===== config.mk =====
export PLATFORM = ihp-sg13g2
export DESIGN_NAME = sha_schedule_controller_flat
export DESIGN_NICKNAME = d
export VERILOG_FILES = /design/src/rtl/sha_schedule_pkg.sv /design/src/rtl/sha_schedule_controller_if.sv /design/src/rtl/sha_schedule_step.sv /design/src/rtl/sha_schedule_controller.sv /design/src/flat_wrapper.sv
export SDC_FILE = /design/constraint.sdc
export NUM_CORES = 2
export LEC_CHECK = 0
export BUFFER_PORTS_ARGS = -buffer_cell sg13g2_buf_2
export CORE_UTILIZATION = 58
export DETAILED_ROUTE_END_ITERATION = 8
export MAX_ROUTING_LAYER = Metal4
export PLACE_DENSITY_LB_ADDON = 0.25
export SYNTH_ARGS = -nofsm -noshare
export SYNTH_HDL_FRONTEND = slang
export SYNTH_SLANG_ARGS = --single-unit

===== constraint.sdc =====
create_clock -name clk -period 12.7 [get_ports clk]
set_input_delay 0 -clock clk [delete_from_list [all_inputs] [get_ports clk]]
set_output_delay 0 -clock clk [all_outputs]
set_load 0.02 [all_outputs]

===== src/rtl/sha_schedule_pkg.sv =====
// Shared types and helpers for SHA-256 message-schedule expansion.
package sha_schedule_pkg;

    localparam int unsigned WORD_W        = 32;
    localparam int unsigned BLOCK_WORDS   = 16;
    localparam int unsigned T_W           = 6;
    localparam int unsigned SHA256_ROUNDS = 64;

    typedef logic [WORD_W-1:0]                   word_t;
    typedef logic [BLOCK_WORDS-1:0][WORD_W-1:0]  block_t;

    typedef enum logic {
        IDLE = 1'b0,
        RUN  = 1'b1
    } state_e;

    // Small sigma 0: ROTR7 ^ ROTR18 ^ SHR3
    function automatic word_t sigma0(input word_t x);
        return {x[6:0], x[31:7]} ^ {x[17:0], x[31:18]} ^ (x >> 3);
    endfunction

    // Small sigma 1: ROTR17 ^ ROTR19 ^ SHR10
    function automatic word_t sigma1(input word_t x);
        return {x[16:0], x[31:17]} ^ {x[18:0], x[31:19]} ^ (x >> 10);
    endfunction

endpackage


===== src/rtl/sha_schedule_controller_if.sv =====
// Block-in / word-out handshake bundle of the schedule controller.
interface sha_schedule_controller_if;
    import sha_schedule_pkg::*;

    logic                 blk_valid_i;
    logic                 blk_ready_o;
    block_t               blk_i;
    logic                 w_valid_o;
    logic                 w_ready_i;
    word_t                w_o;
    logic [T_W-1:0]       t_o;
    logic                 last_o;
    logic                 busy_o;
    logic                 done_o;

    // Controller side
    modport slave (
        input  blk_valid_i, blk_i, w_ready_i,
        output blk_ready_o, w_valid_o, w_o, t_o, last_o, busy_o, done_o
    );

    // Producer/consumer side
    modport master (
        output blk_valid_i, blk_i, w_ready_i,
        input  blk_ready_o, w_valid_o, w_o, t_o, last_o, busy_o, done_o
    );

endinterface


===== src/rtl/sha_schedule_step.sv =====
// One expansion step: W_{t+16} from the 16-word window holding W_t..W_{t+15}.
module sha_schedule_step
    import sha_schedule_pkg::*;
(
    input  block_t win_i,
    output word_t  next_o
);

    // Window taps not used by the recurrence
    logic unused_taps;
    assign unused_taps = ^{win_i[15], win_i[13:10], win_i[8:2]};

    // Recurrence, mod 2^32
    assign next_o = sigma1(win_i[14]) + win_i[9] + sigma0(win_i[1]) + win_i[0];

endmodule


===== src/rtl/sha_schedule_controller.sv =====
// Accepts a 512-bit block and streams W_0..W_{ROUNDS-1} under backpressure.
module sha_schedule_controller
    import sha_schedule_pkg::*;
#(
    parameter int unsigned ROUNDS       = SHA256_ROUNDS,
    parameter bit          BACK_TO_BACK = 1'b1
) (
    input  logic                       clk,
    input  logic                       rst,
    sha_schedule_controller_if.slave   bus
);

    localparam logic [T_W-1:0] T_LAST = T_W'(ROUNDS - 1);

    state_e          state_q;
    block_t          win_q;
    word_t           w_q;
    logic [T_W-1:0]  t_q;
    logic            last_q;
    logic            done_q;
    logic            pend_q;
    word_t           next_w;
    logic            blk_ready;
    logic            beat;
    logic            accept;

    sha_schedule_step u_step (
        .win_i  (win_q),
        .next_o (next_w)
    );

    // Block acceptance window: idle, or the final word when chaining blocks.
    // pend_q blocks a second acceptance while a stalled last word still waits.
    assign blk_ready = (state_q == IDLE) ||
                       (BACK_TO_BACK && (state_q == RUN) && last_q && !pend_q);
    assign beat      = (state_q == RUN) && bus.w_ready_i;
    assign accept    = bus.blk_valid_i && blk_ready;

    // Sequencer: window shift, round counter, block chaining and done pulse.
    // A block accepted while the last word is stalled is parked in the window;
    // the displayed word lives in w_q so it survives until its beat.
    always_ff @(posedge clk or posedge rst) begin
        if (rst) begin
            state_q <= IDLE;
            win_q   <= '0;
            w_q     <= '0;
            t_q     <= '0;
            last_q  <= 1'b0;
            done_q  <= 1'b0;
            pend_q  <= 1'b0;
        end else begin
            done_q <= 1'b0;
            unique case (state_q)
                IDLE: begin
                    if (accept) begin
                        win_q   <= bus.blk_i;
                        w_q     <= bus.blk_i[0];
                        t_q     <= '0;
                        last_q  <= 1'b0;
                        state_q <= RUN;
                    end
                end
                RUN: begin
                    if (beat) begin
                        if (!last_q) begin
                            win_q  <= {next_w, win_q[15:1]};
                            w_q    <= win_q[1];
                            t_q    <= t_q + T_W'(1);
                            last_q <= ((t_q + T_W'(1)) == T_LAST);
                        end else begin
                            done_q <= 1'b1;
                            if (pend_q) begin
                                w_q    <= win_q[0];
                                t_q    <= '0;
                                last_q <= 1'b0;
                                pend_q <= 1'b0;
                            end else if (accept) begin
                                win_q  <= bus.blk_i;
                                w_q    <= bus.blk_i[0];
                                t_q    <= '0;
                                last_q <= 1'b0;
                            end else begin
                                last_q  <= 1'b0;
                                state_q <= IDLE;
                            end
                        end
                    end else if (accept) begin
                        win_q  <= bus.blk_i;
                        pend_q <= 1'b1;
                    end
                end
                default: state_q <= IDLE;
            endcase
        end
    end

    assign bus.blk_ready_o = blk_ready;
    assign bus.w_valid_o   = (state_q == RUN);
    assign bus.busy_o      = (state_q == RUN);
    assign bus.w_o         = w_q;
    assign bus.t_o         = t_q;
    assign bus.last_o      = last_q;
    assign bus.done_o      = done_q;

endmodule


===== src/flat_wrapper.sv =====
// flat-port wrapper written by rule: the top's interface ports become plain ports
module sha_schedule_controller_flat import sha_schedule_pkg::*;
#(
    parameter int unsigned ROUNDS       = SHA256_ROUNDS,
    parameter bit          BACK_TO_BACK = 1'b1
)
  (clk, rst, bus_blk_valid_i, bus_blk_i, bus_w_ready_i, bus_blk_ready_o, bus_w_valid_o, bus_w_o, bus_t_o, bus_last_o, bus_busy_o, bus_done_o);
  sha_schedule_controller_if bus_i ();
  input  logic clk;
  input  logic rst;
  input wire logic [$bits(bus_i.blk_valid_i)-1:0] bus_blk_valid_i;
  input wire logic [$bits(bus_i.blk_i)-1:0] bus_blk_i;
  input wire logic [$bits(bus_i.w_ready_i)-1:0] bus_w_ready_i;
  output wire logic [$bits(bus_i.blk_ready_o)-1:0] bus_blk_ready_o;
  output wire logic [$bits(bus_i.w_valid_o)-1:0] bus_w_valid_o;
  output wire logic [$bits(bus_i.w_o)-1:0] bus_w_o;
  output wire logic [$bits(bus_i.t_o)-1:0] bus_t_o;
  output wire logic [$bits(bus_i.last_o)-1:0] bus_last_o;
  output wire logic [$bits(bus_i.busy_o)-1:0] bus_busy_o;
  output wire logic [$bits(bus_i.done_o)-1:0] bus_done_o;
  assign bus_i.blk_valid_i = bus_blk_valid_i;
  assign bus_i.blk_i = bus_blk_i;
  assign bus_i.w_ready_i = bus_w_ready_i;
  assign bus_blk_ready_o = bus_i.blk_ready_o;
  assign bus_w_valid_o = bus_i.w_valid_o;
  assign bus_w_o = bus_i.w_o;
  assign bus_t_o = bus_i.t_o;
  assign bus_last_o = bus_i.last_o;
  assign bus_busy_o = bus_i.busy_o;
  assign bus_done_o = bus_i.done_o;
  sha_schedule_controller #(.ROUNDS(ROUNDS), .BACK_TO_BACK(BACK_TO_BACK)) u_core (.clk(clk), .rst(rst), .bus(bus_i));
endmodule

==> impl_metrics.json <==
{
  "outcome": "finished, violations left",
  "violations": "fanout limit",
  "stdcell_area_mm2": 0.0773,
  "ys_ff_latch": 554,
  "finalSetupTns_ns": 0,
  "yosysTopAreaCellShare_pct": 45.6,
  "ioPinCount": 559,
  "startpoint": "u_core.win_q[63]",
  "die-area_mm2": 0.126,
  "reg2reg_to": "u_core.win_q[510]",
  "synth_most_common_cell": "nand2_1",
  "cts_tree": "built",
  "drcViolationCount": 0,
  "crit_path_frequent_cell": "o21ai_1",
  "r2r_slack_ns": 8.63,
  "cts.path.max_buffers": 3,
  "worstMarginPinSlew_ns": 0.581,
  "finalCritPeriodShare_pct": 32.1,
  "ys_warn_count": 1,
  "fmax_mhz": 245,
  "ys.flop_type": "dfrbpq_1",
  "start_util_pct": 58.6,
  "synthCells": 4060,
  "root_buffer": "buf_16",
  "grt_max_degree": 17,
  "rows": 84,
  "start_kind": "flip-flop",
  "drv_fanout": 1,
  "reg2regPathDepth": 19,
  "portBuffers": 558,
  "drt_iter0_markers": 3261,
  "relSlewSlack_pct": 76.8,
  "dp_hpwl_mm": 133,
  "maxCapViolCount": 0,
  "critPathArrivalTime_ns": 4.29,
  "cts_setup_buffers": 0,
  "stdcell_count": 5262,
  "wirelength_mm": 192,
  "synth_area_leaders": "dfrbpq_1 46%, o21ai_1 8.8%, a21oi_1 8.3%, nand2_1 7.8%, and2_1 6.8%",
  "worstPathCellList": "xnor2_1 > xnor2_1 > a21oi_2 > a221oi_1 > nand2_1 > nor4_1 > o21ai_1 > a221oi_1 > and4_1 > o21ai_1 > nand2_2 > o21ai_1 > o21ai_1 > a21oi_2 > nor4_2 > nand3_1 > a221oi_1 > and4_1 > nor3_2",
  "synthToLayoutAreaGrowth_pct": 29.9,
  "track_usage_pct": 26.7,
  "ir_drop_uv": 3880,
  "required_ns": 12.92,
  "grt_pass1_wl_mm": 276,
  "fin_nets": 5768,
  "fin_skew_ns": 0.0210,
  "path_depth": 19,
  "crit_path_top_delay_cell": "o21ai_1",
  "gp_congestion": 0.776,
  "dpl_cell_area_mm2": 0.0644,
  "cp_num_buf_inv": 0,
  "die_w_um": 355,
  "critPathTopFamily": "compound AO/OA/AOI/OAI gates",
  "overflow": 0,
  "finalCriticalPeriod_ns": 4.07,
  "finalHoldViolations": 0,
  "worst_hold_path_type": "primary input to flip-flop",
  "r2r_start": "u_core.win_q[63]",
  "n_tap_cell": 0,
  "synth_nets": 4576,
  "finalSetupViolCount": 0,
  "antenna_found_initial": 0,
  "power_density_mw_per_mm2": 103,
  "p_total_mw": 7.98,
  "avgSynthCellArea_um2": 14.7,
  "cellLeakagePower_nw": 2220,
  "clk_latency_ns": 0.35,
  "synth_cell_types": 41,
  "htreeDepth": 4,
  "yosysTopAreaCell": "dfrbpq_1",
  "dp_cells": 4647,
  "crit_path_max_fanout": 8,
  "drtPass1Iterations": 7,
  "crit_end": "u_core.win_q[510]",
  "synth_common_cells": "639 x nand2_1, 577 x o21ai_1, 554 x dfrbpq_1",
  "vias": 35800,
  "cts_sinks": 554,
  "crit_path_max_incr_delay_ns": 0.47,
  "ant_nets": 0,
  "viasPerCell": 6.81,
  "drive_gt1_share_pct": 13.0,
  "critPathCaptureType": "flip-flop",
  "syn-cell-area_mm2": 0.0595,
  "synth-seq-area-share_pct": 45.6,
  "rsz0062_at_grt": "no",
  "coreArea_mm2": 0.102,
  "avgRoutedWirePerCell_um": 36.5,
  "crit_type": "flip-flop to flip-flop",
  "clk_pin_slew_worst_paths_ns": 0.03,
  "slew_violations": 0,
  "grt_pass1_vias": 34400,
  "die_y_um": 355,
  "cts_made_buffers": 87
}
## power by group
group	internal, mW	switching, mW
Sequential	2.97	0.288
Combinational	1.25	1.79
Clock	1.12	0.566
## how the worst min path moves through the flow
| stage | start | endpoint | slack [ns] | depth (start not counted) |
|---|---|---|---|---|
| final | bus_blk_i[489] | u_core.win_q[489] | 0.24 | 4 |
| after global routing | bus_blk_i[29] | u_core.win_q[29] | 0.16 | 4 |
| after CTS | bus_blk_i[489] | u_core.win_q[489] | 0.20 | 4 |
| after detailed placement | bus_blk_i[492] | u_core.win_q[492] | 0.21 | 3 |
| after global placement | bus_blk_i[496] | u_core.win_q[496] | 0.21 | 3 |
| after floorplan | bus_blk_valid_i | u_core.bus.busy_o | 0.11 | 2 |
## tightest hold or removal path, stage by stage
cell and delay [ns]:
dlygate4sd3_1 0.34, buf_2 0.07, o21ai_1 0.06, a21oi_1 0.04
## stage by stage
step	hold slack [ns]	util, %	setup WS [ns]
after floorplan	0.114	-	3.19
after global placement	0.212	63.5	8.91
after detailed placement	0.215	63.5	8.81
after CTS	0.195	76.2	8.79
after global routing	0.159	76.2	8.38
final	0.239	76.2	8.63
## timing repair
action / in CTS / in global routing
hold endpoints to repair: 553 / 0
hold buffers: 516 / 0
resized for setup: 0 / 0
## metal layers
layer   vias up  GRT usage [%]  share of wire, %  wire (um)
Metal5        -              -                 0          0
Metal4        0           2.18                10      19600
Metal3     2391           31.2                45      87300
Metal2    17000           45.4                44      85400
Metal1    16400              -                 -          -
## layout by cell type (no fill, tap or decap), types with 3 or more instances in the layout
master and instances:
a21o_1 77, a21oi_1 547, a21oi_2 8, a221oi_1 27, a22oi_1 63, and2_1 448, and3_1 12, and4_1 6
and4_2 3, buf_1 440, buf_16 98, buf_2 558, dfrbpq_1 554, dlygate4sd3_1 516, inv_1 51, mux2_1 23
nand2_1 639, nand2b_1 58, nand3_1 69, nand3b_1 6, nand4_1 9, nor2_1 122, nor2b_1 16, nor3_1 24
nor3_2 3, nor4_1 8, nor4_2 3, o21ai_1 577, or2_1 12, or3_1 7, or4_1 5, xnor2_1 207
xor2_1 55
## flip-flops by register name (all words and copies together), names as in the netlist
name / count
u_core.bus.done_o: 1
u_core.bus.busy_o: 1
u_core.bus.t_o: 6
u_core.bus.last_o: 1
u_core.win_q: 512
u_core.pend_q: 1
u_core.bus.w_o: 32
## final cells by class
| cell class | instances | area, um2 |
|---|---|---|
| inverter | 52 | 285 |
| fill | 4025 | 24200 |
| timing repair buffer | 1514 | 16700 |
| clock buffer | 98 | 4450 |
| antenna | 1 | 5.44 |
| sequential | 554 | 27100 |
| multi-input combinational | 3043 | 28700 |
## cells by family after synthesis
kind of cell / after synthesis / synth area share (%)
simple gates: 1458 / 20.4
mux: 24 / 0.735
flops: 554 / 45.6
compound gates: 1299 / 20.8
xor+xnor: 262 / 6.39
buf+inv: 463 / 6.11
No activity file was read; power rests on OpenSTA's default activity.
